## src/rtl/meas_frame_pkg.sv

```systemverilog
// Shared types and constants for the measurement frame packer.
// Frame layout: two header bytes, sixteen data bytes, optional XOR checksum.
package meas_frame_pkg;

  typedef enum logic [2:0] {
    ST_IDLE,
    ST_HDR0,
    ST_HDR1,
    ST_DATA,
    ST_CSUM
  } state_t;

  localparam logic [7:0] HEADER0_DEF = 8'hAA;
  localparam logic [7:0] HEADER1_DEF = 8'h55;

  localparam int DATA_BYTES       = 16;
  localparam int FRAME_LEN_CSUM   = DATA_BYTES + 3;
  localparam int FRAME_LEN_NOCSUM = DATA_BYTES + 2;

  // idx 0 is bits 127:120 of the capture, i.e. fxCnt MSB.
  function automatic logic [7:0] byte_sel(input logic [127:0] words,
                                          input logic [3:0]   idx);
    logic [127:0] sh;
    sh = words >> {~idx, 3'b000};
    return sh[7:0];
  endfunction

endpackage

```

## src/rtl/meas_frame_packer.sv

```systemverilog
// Captures the four measurement words on done_sig and streams them as a
// framed byte sequence over a valid/ready handshake.
//
// state | meaning
// IDLE  | waiting for done_sig, no byte offered
// HDR0  | offering first header byte
// HDR1  | offering second header byte
// DATA  | offering data byte idx (0..15), checksum accumulating
// CSUM  | offering XOR checksum of the data bytes
module meas_frame_packer
  import meas_frame_pkg::*;
#(
  parameter logic [7:0] HEADER0 = HEADER0_DEF,
  parameter logic [7:0] HEADER1 = HEADER1_DEF,
  parameter bit         CSUM_EN = 1'b1
) (
  input  logic        CLK,
  input  logic        RST,
  input  logic        done_sig,
  input  logic [31:0] fxCnt,
  input  logic [31:0] fbaseCnt,
  input  logic [31:0] dutyCnt,
  input  logic [31:0] delayCnt,
  output logic [7:0]  byte_data,
  output logic        byte_valid,
  input  logic        byte_ready,
  output logic        busy,
  output logic        overrun
);

  state_t       state;
  logic [3:0]   idx;
  logic [127:0] cap;
  logic [7:0]   csum;
  logic         xfer;
  logic         last_byte;

  assign xfer      = byte_valid && byte_ready;
  assign last_byte = (state == ST_CSUM) ||
                     (state == ST_DATA && idx == 4'(DATA_BYTES - 1) && !CSUM_EN);

  always_ff @(posedge CLK or posedge RST) begin
    if (RST) begin
      state      <= ST_IDLE;
      idx        <= '0;
      cap        <= '0;
      csum       <= '0;
      byte_data  <= 8'h00;
      byte_valid <= 1'b0;
      busy       <= 1'b0;
      overrun    <= 1'b0;
    end else if (done_sig && (state == ST_IDLE || (xfer && last_byte))) begin
      // Capture also accepted on the final transfer so frames can run back-to-back.
      state      <= ST_HDR0;
      idx        <= '0;
      cap        <= {fxCnt, fbaseCnt, dutyCnt, delayCnt};
      csum       <= '0;
      byte_data  <= HEADER0;
      byte_valid <= 1'b1;
      busy       <= 1'b1;
      overrun    <= 1'b0;
    end else begin
      if (done_sig) overrun <= 1'b1;
      if (xfer) begin
        case (state)
          ST_HDR0: begin
            state     <= ST_HDR1;
            byte_data <= HEADER1;
          end
          ST_HDR1: begin
            state     <= ST_DATA;
            idx       <= '0;
            byte_data <= byte_sel(cap, 4'd0);
          end
          ST_DATA: begin
            csum <= csum ^ byte_data;
            if (idx == 4'(DATA_BYTES - 1)) begin
              if (CSUM_EN) begin
                state     <= ST_CSUM;
                byte_data <= csum ^ byte_data;
              end else begin
                state      <= ST_IDLE;
                byte_data  <= 8'h00;
                byte_valid <= 1'b0;
                busy       <= 1'b0;
              end
            end else begin
              idx       <= idx + 4'd1;
              byte_data <= byte_sel(cap, idx + 4'd1);
            end
          end
          ST_CSUM: begin
            state      <= ST_IDLE;
            byte_data  <= 8'h00;
            byte_valid <= 1'b0;
            busy       <= 1'b0;
          end
          default: ;
        endcase
      end
    end
  end

endmodule

```

## config.mk

```make
export PLATFORM = ihp-sg13g2
export DESIGN_NAME = meas_frame_packer
export DESIGN_NICKNAME = d
export VERILOG_FILES = /design/src/rtl/meas_frame_pkg.sv /design/src/rtl/meas_frame_packer.sv
export SDC_FILE = /design/constraint.sdc
export NUM_CORES = 1
export LEC_CHECK = 0
export BUFFER_PORTS_ARGS = -buffer_cell sg13g2_buf_4
export CAP_MARGIN = 5
export CELL_PAD_IN_SITES_DETAIL_PLACEMENT = 0
export CELL_PAD_IN_SITES_GLOBAL_PLACEMENT = 1
export CORE_MARGIN = 20
export CORE_UTILIZATION = 32
export DETAILED_ROUTE_END_ITERATION = 6
export GPL_TIMING_DRIVEN = 0
export MAX_ROUTING_LAYER = Metal4
export PLACE_DENSITY = 0.63
export SYNTH_ARGS = -nofsm -noshare
export SYNTH_HDL_FRONTEND = slang
export SYNTH_SLANG_ARGS = --single-unit
```

## constraint.sdc

```tcl
create_clock -name CLK -period 8.8 [get_ports CLK]
set_input_delay 0.88 -clock CLK [delete_from_list [all_inputs] [get_ports CLK]]
set_output_delay 0.88 -clock CLK [all_outputs]
set_load 0.005 [all_outputs]
```

# Yosys cells after proc, flatten, opt, wreduce, memory -nomap -nowiden
# Index checks and enable logic that the tools add are counted.
[totals]
register_bits = 153
output_inout_bits = 11
in_bits = 132
[classes]
addsub = 1
n_bitwise = 2
eq_ne = 7
n_reduce_logical = 16
mux = 20
shift = 1
[op_table]
columns = ["op", "count"]
rows = [
  ["$shr 128x7->8", 1],
  ["$mux 8", 6],
  ["$pmux 8 s4", 1],
  ["$mux 4", 3],
  ["$pmux 3 s4", 1],
  ["$mux 3", 3],
  ["$pmux 4 s2", 1],
  ["$reduce_bool 2->1", 4],
  ["$xor 8x8->8", 1],
  ["$eq 3x2->1 const B", 2],
  ["$reduce_and 2->1", 3],
  ["$reduce_and 3->1", 2],
  ["$mux 1", 5],
  ["$reduce_bool 5->1", 1],
  ["$add 4x1->4 const B", 1],
  ["$eq 4x4->1 const B", 1],
  ["$not 4->4", 1],
  ["$eq 3x1->1 const B", 1],
  ["$eq 3x3->1 const B", 1],
  ["$logic_and 1x1->1", 3],
  ["$logic_not 3->1", 1],
  ["$ne 3x1->1 const B", 1],
  ["$ne 3x3->1 const B", 1],
  ["$reduce_bool 3->1", 1],
  ["$logic_or 1x1->1", 1],
]

# Logic depth before layout (Yosys ltp)
# Gate-level depths: netlist of run 1.
[depth]
ltp_word = 7
mapped_depth = 9
ltp_nobuf = 5

# Worst setup path before layout of run 1
# OpenSTA, ideal clock, no wires.
[synth_timing]
path_kind = "input-to-reg"
start = "input byte_ready"
end = "register cap[124]"
required_time_ns = 8.678
cell_stages = 6
setup_slack_ns = 7.120
setup_time_ns = 0.122
t_arrival_ns = 1.558
path_cell_list = "nand2_1 > a21oi_1 > buf_8 > buf_16 > buf_8 > mux2_1"
[synth_via]
elab_chain_len = 4
[synth_rtl]
columns = ["element", "line_no", "source"]
rows = [
  ["start: declaration", "meas_frame_packer.sv:26", "input logic byte_ready,"],
  ["$logic_and 1x1->1", "meas_frame_packer.sv:38", "assign xfer = byte_valid && byte_ready;"],
  ["$logic_and 1x1->1", "meas_frame_packer.sv:52", "end else if (done_sig && (state == ST_IDLE || (xfer && last_byte))) begin"],
  ["$logic_or 1x1->1", "meas_frame_packer.sv:52", ""],
  ["$logic_and 1x1->1", "meas_frame_packer.sv:52", ""],
  ["end signal: assignment", "meas_frame_packer.sv:56", "cap <= {fxCnt, fbaseCnt, dutyCnt, delayCnt};"],
  ["end: declaration", "meas_frame_packer.sv:33", "logic [127:0] cap;"],
]
# Every way passes these cells.
# A chain may end at the register's enable or synchronous reset.

# Worst setup path in the final report of run 1
[layout_timing]
start = "input byte_ready"
end = "register cap[60]"
# Same word-level chain as after synthesis.

==> results of run 1 <==
flip-flops by register name, indices dropped and copies added, names as in the netlist:
signal,flops
cap,128
byte_data,8
csum,8
idx,4
state,3
busy,1
overrun,1
area by class of cell:
| type | instances | area [µm²] |
|---|---|---|
| sequential | 153 | 7500 |
| fill | 2479 | 24400 |
| inverter | 14 | 76.2 |
| multi-input combinational | 400 | 5420 |
| clock buffer | 49 | 1500 |
| timing repair buffer | 206 | 2530 |
| buffer | 50 | 846 |
| clock inverter | 7 | 38.1 |
layer usage:
metal	routed length (µm)	vias to the layer above	GRT usage, %	part of all wire, %
Metal2	18100	2656	18.5	50
Metal4	894	0	0.163	2.5
Metal5	0	-	-	0
Metal1	-	2861	-	-
Metal3	17200	116	13.4	48
logic make-up (layout without fill, tap and decap cells):
kind of cell / Yosys count / count (layout) / synth area share, %
flops: 153 / 153 / 54.2
compound gates: 94 / 94 / 7.22
mux: 157 / 157 / 21.6
xor+xnor: 16 / 16 / 1.68
simple gates: 133 / 133 / 8.66
buf+inv: 64 / 326 / 6.66
through the flow:
step	instances	util (%)	area (µm²)	total power [mW]
global placement	759	37.6	15900	1.72
finish	879	42.3	17900	2.52
detailed placement	823	38.7	16400	1.74
floorplan	617	-	13800	1.51
global route	879	42.3	17900	2.62
CTS	879	42.3	17900	2.52
synth_stat cells:
master	number
sg13g2_dfrbpq_1	153
sg13g2_mux2_1	150
sg13g2_o21ai_1	28
sg13g2_a21oi_1	23
sg13g2_nand3_1	21
sg13g2_nand2_1	20
sg13g2_nor2_1	20
sg13g2_a22oi_1	19
sg13g2_buf_2	17
sg13g2_and2_1	15
sg13g2_a221oi_1	14
sg13g2_inv_1	14
sg13g2_buf_8	13
sg13g2_nor2b_1	13
sg13g2_buf_4	12
sg13g2_xor2_1	12
sg13g2_nand2b_1	11
sg13g2_a21o_1	10
sg13g2_mux4_1	7
sg13g2_nand3b_1	6
sg13g2_nor3_1	6
sg13g2_buf_1	4
sg13g2_buf_16	4
sg13g2_nor4_1	4
sg13g2_or2_1	4
sg13g2_xnor2_1	4
sg13g2_nand4_1	3
sg13g2_nor2_2	3
sg13g2_or3_1	3
sg13g2_and3_1	2
sg13g2_nand2_2	1
sg13g2_nor2b_2	1
power by group through the flow:
| stage | combinational, mW | clock [mW] | sequential [mW] |
|---|---|---|---|
| 5_1_grt | 0.606 | 0.831 | 1.18 |
| 4_1_cts | 0.560 | 0.790 | 1.17 |
| 2_1_floorplan | 0.346 | 0 | 1.17 |
| 3_5_place_dp | 0.556 | 0 | 1.18 |
| 3_3_place_gp | 0.530 | 0 | 1.19 |
| 6_report | 0.556 | 0.790 | 1.17 |
final timing paths:
kind / end / slack [ns] / cells after the start
max in group asynchronous: cap[11] / 6.91 / 7
hold / removal: cap[32] / 0.31 / 1
min in group asynchronous: cap[120] / 1.16 / 4
setup / recovery: cap[60] / 6.43 / 9
setup reg to reg: cap[60] / 6.61 / 11
hold reg to reg: cap[32] / 0.31 / 1
==> parameters.txt, run 1 <==
Parameter                              Value

Worst setup path
  Worst endpoint data arrival time    approximately 2.6 ns
  Kind of critical path    in2reg
  Nature of the critical path endpoint    flop
  Stage delay of the slowest cell on the critical path    0.43 ns
  Slowest cell on the critical path    sg13g2_buf_1
  Crit-path max FO    8
  R2R Path Start    state[0]
  Launching element type of the critical path    primary input
  Top Family by Delay on Critical Path    buffers and inverters
  Worst-path cell chain    buf_4, nand2_1, a21o_1, buf_4, buf_16, buf_1, buf_16, buf_1, mux2_1
  Crit path buffers/inverters    6
  Timing startpoint of the critical path    byte_ready
  Required time of the critical path    9.04 ns

Status
  Violated checks    max-fanout violations
  Status    complete, but fails checks

Floorplan
  Tapcells    0
  Initial Utilization    32.7%
  Count of boundary I/O pins    143
  Full die area    between 60000 and 70000 µm²
  Die W    roughly 250 µm
  Die extent in y    around 250 µm
  Row count    54
  Placeable Area    about 42000 µm²

Logic synthesis
  Leading post-synthesis cells by cell area    sg13g2_dfrbpq_1, sg13g2_mux2_1, sg13g2_buf_8, sg13g2_mux4_1, sg13g2_o21ai_1
  Post-synthesis instance total    617
  Area of the mapped netlist    around 14000 µm²
  Synthesis warning total    1
  Leading area contributor after synthesis    sg13g2_dfrbpq_1
  Number of distinct standard cells referenced by the synthesized netlist    32
  Mean area per synthesized cell    22.4 µm²
  Area share of the largest cell type after synthesis    54.2%
  Register area share after synthesis    a little over half
  Flop and latch count out of synthesis    153
  Net count after synthesis    749

Global route
  Overflow left after global routing    0
  Global-route wire length before repair    between 50 and 60 mm
  Via count of the first global-routing pass    around 6400
  Pin count of the biggest net entering global routing    17
  Initial antenna violation count    0
  Overall track demand over capacity in global routing    10.9%

Power and ir drop
  Leakage power of the design    1680 nW
  Sequential cell fraction of total power    around 47%
  Part of the power in combinational logic    22.1%
  Cell area power density    141 nW/µm²
  Switching part of the total power    23.0%
  Design internal power    approximately 1.9 mW
  Net switching power    579 µW
  Worst vdd rail ir drop    1.34 mV
  Clock Power Share    about a third

Placement
  Setup Slack @ Placement    6.02 ns
  Count of input and output buffers    142
  Final Wtd Congestion    around 0.65
  Detailed-placement wirelength estimate    just under 30 mm

Route
  Initial detailed-routing violation count    between 200 and 300
  Total Routed Length    36.2 mm
  Number of DRC violations after detailed routing    0
  First-pass detailed-route iteration total    4
  Vias after detailed routing    5633
  Antenna viol nets, final    0
  Average wire per standard cell    roughly 41 µm
  Detail-routed via count per cell    6.41

STA
  Final total negative setup slack    0 ns
  Post-Route Skew    approximately 0.025 ns
  Setup violations, final    0
  RSZ-0062 raised after global routing    no
  Final number of hold-violating endpoints    0
  Final-layout worst hold slack    about 0.31 ns
  Pins over their fanout limit    1
  Setup ws final    6.43 ns
  Maximum operating frequency    ~0.42 GHz
  Slew headroom    78.1%
  Final Cycle Share    27.0%
  Final critical path time including I/O delays and setup    2.37 ns
  Transition at the pin with the smallest max-transition slack    0.548 ns
  Count of final max-slew check failures    0

Clock tree
  Cts-stage hold buffer count    0
  Total number of clock tree sinks    153
  Total CTS buffers    a little under 50
  Clock tree from TritonCTS    built
  Clock input transition at the sequential cells of the worst setup and hold paths    0.03 ns
  Buffer cell driving the clock tree root    sg13g2_buf_8
  H-tree depth    5
  Max clock buf depth    3
  Clock latency on the worst-skew pair    0.39 ns
  Buffers inserted during post-CTS setup optimization    0
  PostCTS Resize Cnt    0

Hold path
  Startpoint of the most critical hold path    cap[32]
  Classification of the worst-slack hold path    reg2reg

Final layout
  Commonest non-fill, non-tap cells in the layout    sg13g2_buf_4, sg13g2_dfrbpq_1, sg13g2_mux2_1
  Synthesis-to-layout area growth    29.4%
  Number of nets in the finished design    about 1000
  Commonest non-fill, non-tap cell in the layout    sg13g2_buf_4
  Number of inserted diodes    0
  Fraction of layout instances using a drive strength above 1    27.5%

Flow run
  Count of max-cap constraint violations    0
Power figures use the tool's default switching activity.
==> inputs of run 2 (changes only) <==
--- a/config.mk
+++ b/config.mk
@@ -14,7 +14,7 @@
 export DETAILED_ROUTE_END_ITERATION = 6
 export GPL_TIMING_DRIVEN = 0
 export MAX_ROUTING_LAYER = Metal4
-export PLACE_DENSITY = 0.63
+export PLACE_DENSITY = 0.65
 export SYNTH_ARGS = -nofsm -noshare
 export SYNTH_HDL_FRONTEND = slang
 export SYNTH_SLANG_ARGS = --single-unit
==> constraint.sdc (replaced) <==
create_clock -name CLK -period 2 [get_ports CLK]
set_input_delay 0.2 -clock CLK [delete_from_list [all_inputs] [get_ports CLK]]
set_output_delay 0.2 -clock CLK [all_outputs]
set_load 0.005 [all_outputs]
==> run 2 against run 1 <==
Against the previous run:
- the run still ends with max-fanout violations unresolved
- wire length increased by 1.4%
- die area is the same
- global-route usage about the same
==> parameters.txt, run 2 (synthesis results as in run 1) <==
Parameter                              Value

Worst setup path
  Crit-path max FO    8
  Kind of critical path    reg2reg
  Worst endpoint data arrival time    2.08 ns
  R2R Path Start    idx[1]
  Number of cells on the worst reg-to-reg path    8
  Nature of the critical path endpoint    flop
  Worst reg2reg setup slack    0.16 ns
  Endpoint of the worst register-to-register path    byte_data[2]
  Required time of the critical path    2.24 ns
  Launching element type of the critical path    flop

Final layout
  Layout fillers    2391
  Synthesis-to-layout area growth    39.3%
  Registers with the most flip-flops    cap x128, byte_data x8, csum x8
  Area occupied by multi-input gates    between 5000 and 6000 µm²
  Max reg flops    128
  Register with the highest flop count    cap
  Fraction of layout instances using a drive strength above 1    25.8%
  Flip-flop and latch area    7500 µm²
  Commonest non-fill, non-tap cell in the layout    sg13g2_buf_4
  Commonest non-fill, non-tap cells in the layout    sg13g2_buf_4, sg13g2_dfrbpq_1, sg13g2_mux2_1
  Utilization of the core after routing    45.5%
  Number of standard cells in the layout, taps in and fillers out    962
  Number of inserted diodes    0
  Number of nets in the finished design    1089

Floorplan
  Tapcells    0
  Row count    54
  Die W    248 µm
  Die extent in y    248 µm
  Count of boundary I/O pins    143
  Placeable Area    42300 µm²
  Full die area    61500 µm²
  Initial Utilization    32.7%

STA
  RSZ-0062 raised after global routing    no
  Slew headroom    86.7%
  Setup violations, final    0
  Count of final max-slew check failures    0
  Transition at the pin with the smallest max-transition slack    0.334 ns
  Setup ws final    0.158 ns
  Final number of hold-violating endpoints    0
  Post-Route Skew    0.00518 ns
  Final critical path time including I/O delays and setup    1.84 ns
  Final total negative setup slack    0 ns
  Maximum operating frequency    0.543 GHz
  Final Cycle Share    between 90 and 100%
  Pins over their fanout limit    1

Hold path
  WHS Path Cells    2
  Startpoint of the most critical hold path    delayCnt[19]
  Hold Crit Endpoint    cap[19]
  Classification of the worst-slack hold path    in2reg

Clock tree
  Clock latency on the worst-skew pair    0.37 ns
  Total CTS buffers    49
  Buffer cell driving the clock tree root    sg13g2_buf_8
  Clock input transition at the sequential cells of the worst setup and hold paths    0.03 ns
  Clock tree from TritonCTS    built
  Buffers inserted during post-CTS setup optimization    0
  Max clock buf depth    3
  H-tree depth    5
  Total number of clock tree sinks    about 150

Global route
  Initial antenna violation count    0
  Metal4 routing resource usage after global routing    0.0781%
  Gr busiest metal    Metal2
  GRT Metal3 Usage    13.6%
  Overall track demand over capacity in global routing    10.9%
  Pin count of the biggest net entering global routing    17
  Via count of the first global-routing pass    6442
  Overflow left after global routing    0
  Global-route wire length before repair    about 52 mm
  Metal2 Use GR    18.4%

Status
  Violated checks    max-fanout violations
  Status    complete, but fails checks

Placement
  Final Wtd Congestion    approximately 0.66
  Inst Count DP    about 820
  Count of input and output buffers    142
  Detailed-placement wirelength estimate    29.1 mm
  Setup Slack @ Placement    -0.202 ns

Route
  First-pass detailed-route iteration total    4
  Antenna viol nets, final    0
  Average wire per standard cell    38.2 µm
  Number of DRC violations after detailed routing    0
  Vias after detailed routing    5784
  Total Routed Length    around 37 mm
  Detail-routed via count per cell    around 6
  Initial detailed-routing violation count    270

Power and ir drop
  Leakage power of the design    between 1500 and 2000 nW
  Worst vdd rail ir drop    13.3 mV
  Cell area power density    a little under 600 nW/µm²
  Post-route total power    roughly 11 mW

Flow run
  Count of max-cap constraint violations    0
[run 2: changes by cell type in the layout (fill, tap and decap cells not counted)]
cell,before,now
sg13g2_buf_1,68,63
sg13g2_buf_2,17,22
sg13g2_dlygate4sd3_1,0,83
sg13g2_inv_1,21,20
sg13g2_inv_2,0,1
[run 2: what timing repair did]
| item | CTS | global route |
|---|---|---|
| hold endpoints to repair | 30 | 53 |
| setup endpoints to repair | 16 | 21 |
| hold buffers | 30 | 53 |
| resized for setup | 1 | 4 |
[run 2: cell type report]
type,count,area share [%]
inverter,14,0.405
multi-input combinational,400,28.1
clock buffer,49,7.81
timing repair buffer,289,20.2
clock inverter,7,0.198
sequential,153,38.9
buffer,50,4.39
[run 2: layer usage]
metal / up-vias / routed length, µm
Metal1: 3034 / -
Metal2: 2674 / 18400
Metal3: 76 / 17500
Metal4: 0 / 801
Metal5: - / 0
[run 2: per-stage QoR]
| stage | hold slack (ns) | cell area, µm² |
|---|---|---|
| floorplan | 0.297 | 13800 |
| global placement | 0.308 | 15900 |
| detailed placement | 0.309 | 16400 |
| CTS | 0.0000350 | 18400 |
| global route | 0.0000151 | 19300 |
| finish | 0.0255 | 19300 |
[run 2: where the power goes]
part / switching [mW] / total [mW] / internal (mW)
registers: 0.239 / 5.15 / 4.91
logic: 1.24 / 2.56 / 1.31
clock network: 1.08 / 3.47 / 2.38
total: 2.57 / 11.2 / 8.60
[run 2: how the worst max path moves through the flow]
stage               startpoint            to  slack, ns  cells after the start
finish                  idx[1]  byte_data[2]       0.16                      8
detailed placement    state[0]       cap[58]      -0.20                     11
global placement           RST      cap[121]      -0.42                      2
CTS                   state[0]       cap[57]       0.03                     11
global route            idx[1]  byte_data[2]      0.004                      8
floorplan                  RST          busy       0.26                      1
[run 2: critical path, stage by stage (launching register included)]
cell and delay, ns:
sg13g2_dfrbpq_1 0.19, sg13g2_buf_8 0.08, sg13g2_buf_4 0.11, sg13g2_buf_1 0.26, sg13g2_buf_2 0.18, sg13g2_buf_1 0.25, sg13g2_mux4_1 0.31, sg13g2_a221oi_1 0.24
sg13g2_o21ai_1 0.09
==> inputs of run 3 (changes only) <==
--- a/config.mk
+++ b/config.mk
@@ -8,13 +8,14 @@
 export BUFFER_PORTS_ARGS = -buffer_cell sg13g2_buf_4
 export CAP_MARGIN = 5
 export CELL_PAD_IN_SITES_DETAIL_PLACEMENT = 0
-export CELL_PAD_IN_SITES_GLOBAL_PLACEMENT = 1
+export CELL_PAD_IN_SITES_GLOBAL_PLACEMENT = 2
+export CORE_ASPECT_RATIO = 0.75
 export CORE_MARGIN = 20
 export CORE_UTILIZATION = 32
 export DETAILED_ROUTE_END_ITERATION = 6
 export GPL_TIMING_DRIVEN = 0
 export MAX_ROUTING_LAYER = Metal4
-export PLACE_DENSITY = 0.65
+export PLACE_DENSITY = 0.71
 export SYNTH_ARGS = -nofsm -noshare
 export SYNTH_HDL_FRONTEND = slang
 export SYNTH_SLANG_ARGS = --single-unit
==> constraint.sdc (replaced) <==
create_clock -name CLK -period 2.2 [get_ports CLK]
set_input_delay 0.22 -clock CLK [delete_from_list [all_inputs] [get_ports CLK]]
set_output_delay 0.22 -clock CLK [all_outputs]
set_load 0.005 [all_outputs]
==> run 3 against run 2 <==
Against the previous run:
- the run still ends with max-fanout violations unresolved
- worst setup slack improved by 0.054 ns
- highest routed layer unchanged
- die area rose by 0.28%
- core utilization decreased by 1.8 points
- clock skew increased by 0.0048 ns
- via count is 2.0% lower
- hold slack improved by 0.011 ns
- critical path type unchanged
- power down 9.8%
==> parameters.txt, run 3 (synthesis results as in run 1) <==
Parameter                              Value

Status
  Status    complete, but fails checks
  Violated checks    max-fanout violations

Floorplan
  Die extent in y    220 µm
  Tapcells    0
  Die W    280 µm
  Count of boundary I/O pins    143
  Placeable Area    ~42000 µm²
  Initial Utilization    33.2%
  Full die area    61600 µm²
  Row count    46

Route
  Total Routed Length    36.4 mm
  Initial detailed-routing violation count    about 260
  Number of DRC violations after detailed routing    0
  Detail-routed via count per cell    6.32
  Antenna viol nets, final    0
  Average wire per standard cell    40.6 µm
  First-pass detailed-route iteration total    4
  Vias after detailed routing    about 5700

Final layout
  Number of inserted diodes    0
  Register with the highest flop count    cap
  Number of standard cells in the layout, taps in and fillers out    898
  Max reg flops    128
  Commonest non-fill, non-tap cells in the layout    sg13g2_buf_4, sg13g2_dfrbpq_1, sg13g2_mux2_1
  Layout fillers    2436
  Number of nets in the finished design    1025
  Commonest non-fill, non-tap cell in the layout    sg13g2_buf_4
  Fraction of layout instances using a drive strength above 1    27.2%
  Synthesis-to-layout area growth    31.7%
  Registers with the most flip-flops    cap x128, byte_data x8, csum x8

Clock tree
  Max clock buf depth    3
  Buffers inserted during post-CTS setup optimization    0
  Clock tree from TritonCTS    built
  Clock latency on the worst-skew pair    0.38 ns
  Clock input transition at the sequential cells of the worst setup and hold paths    0.03 ns
  Total CTS buffers    49
  Buffer cell driving the clock tree root    sg13g2_buf_8
  Total number of clock tree sinks    153
  H-tree depth    5

STA
  Final critical path time including I/O delays and setup    just under 2 ns
  Pins over their fanout limit    1
  Final Cycle Share    90.4%
  Transition at the pin with the smallest max-transition slack    0.370 ns
  Slew headroom    85.3%
  Final-layout worst hold slack    0.0369 ns
  Post-Route Skew    about 0.010 ns
  Count of final max-slew check failures    0
  Maximum operating frequency    slightly above 0.5 GHz
  Setup violations, final    0
  Final number of hold-violating endpoints    0
  RSZ-0062 raised after global routing    no

Power and ir drop
  Worst vdd rail ir drop    7.46 mV
  Cell area power density    approximately 550 nW/µm²
  Leakage power of the design    approximately 1600 nW

Worst setup path
  Required time of the critical path    2.43 ns
  Kind of critical path    reg2reg
  Nature of the critical path endpoint    flop
  Worst-path cell chain    buf_8, buf_8, buf_1, buf_4, buf_1, o21ai_1, a221oi_1, a221oi_1, a221oi_1
  Crit-path max FO    8
  Slowest cell on the critical path    sg13g2_buf_1
  Worst endpoint data arrival time    between 2 and 2.5 ns
  Most Frequent Cell on Critical Path    sg13g2_a221oi_1
  Launching element type of the critical path    flop
  Stage delay of the slowest cell on the critical path    approximately 0.26 ns

Global route
  Overflow left after global routing    0
  Initial antenna violation count    0
  Global-route wire length before repair    53.3 mm
  Via count of the first global-routing pass    6485
  Pin count of the biggest net entering global routing    17
  Overall track demand over capacity in global routing    10.9%

Hold path
  Classification of the worst-slack hold path    in2reg

Placement
  Inst Count DP    823
  Final Wtd Congestion    around 0.68
  Count of input and output buffers    142
  Detailed-placement wirelength estimate    roughly 30 mm

Flow run
  Count of max-cap constraint violations    0
-- run 3: cell count changes in the layout (fill, tap and decap cells not counted) --
cell | before | now
sg13g2_dlygate4sd3_1 | 83 | 19
sg13g2_buf_2 | 22 | 18
sg13g2_buf_1 | 63 | 67
-- run 3: power by group --
part | internal (mW) | switching, mW | total [mW]
combinational | 1.13 | 1.11 | 2.24
sequential | 4.46 | 0.233 | 4.70
clock | 2.16 | 0.975 | 3.14
total | 7.76 | 2.32 | 10.1
-- run 3: timing repair --
item | CTS | global route
setup endpoints to repair | 0 | 8
endpoints found under the hold margin | 0 | 19
gates resized for setup | 0 | 1
hold buffers | 0 | 19
-- run 3: worst paths after layout --
| kind | start | end | slack, ns | cells after the start |
|---|---|---|---|---|
| min in group asynchronous | RST | cap[7] | 0.41 | 4 |
| max | idx[0] | byte_data[5] | 0.21 | 9 |
| min reg2reg | cap[47] | cap[47] | 0.31 | 1 |
| max in group asynchronous | RST | cap[15] | 1.14 | 7 |
| min | fbaseCnt[15] | cap[79] | 0.04 | 2 |
| max reg2reg | idx[0] | byte_data[5] | 0.21 | 9 |
-- run 3: cell type report --
type / instances / area [µm²] / share of cell area (%)
inverter: 14 / 78.0 / 0.428
timing repair buffer: 225 / 2840 / 15.6
multi-input combinational: 400 / 5420 / 29.7
buffer: 50 / 846 / 4.64
clock inverter: 7 / 38.1 / 0.209
sequential: 153 / 7500 / 41.1
clock buffer: 49 / 1500 / 8.26
-- run 3: per-layer routing --
| layer | track usage (%) | wire, µm | vias up |
|---|---|---|---|
| Metal2 | 17.3 | 17700 | 2689 |
| Metal3 | 14.5 | 18200 | 79 |
| Metal4 | 0 | 590 | 0 |
| Metal5 | - | 0 | - |
| Metal1 | - | - | 2903 |
-- run 3: worst max-delay path: cells and delay by family (launching register included) --
kind                   cells  cell delay (ns)
buffers and inverters      5             0.88
flip-flops                 1             0.19
AO/OA/AOI/OAI              4             0.77
-- run 3: through the flow --
| stage | util, % | total power, mW | area (µm²) | setup TNS [ns] | worst slack [ns] |
|---|---|---|---|---|---|
| 2_1_floorplan | - | 6.03 | 13800 | 0 | 0.443 |
| 3_3_place_gp | 38.2 | 6.86 | 15900 | -14.52 | -0.164 |
| 3_5_place_dp | 39.3 | 6.96 | 16400 | 0 | 0.121 |
| 4_1_cts | 43.0 | 10.1 | 17900 | 0 | 0.111 |
| 5_1_grt | 43.7 | 10.5 | 18200 | 0 | 0.0116 |
| 6_report | 43.7 | 10.1 | 18200 | 0 | 0.211 |
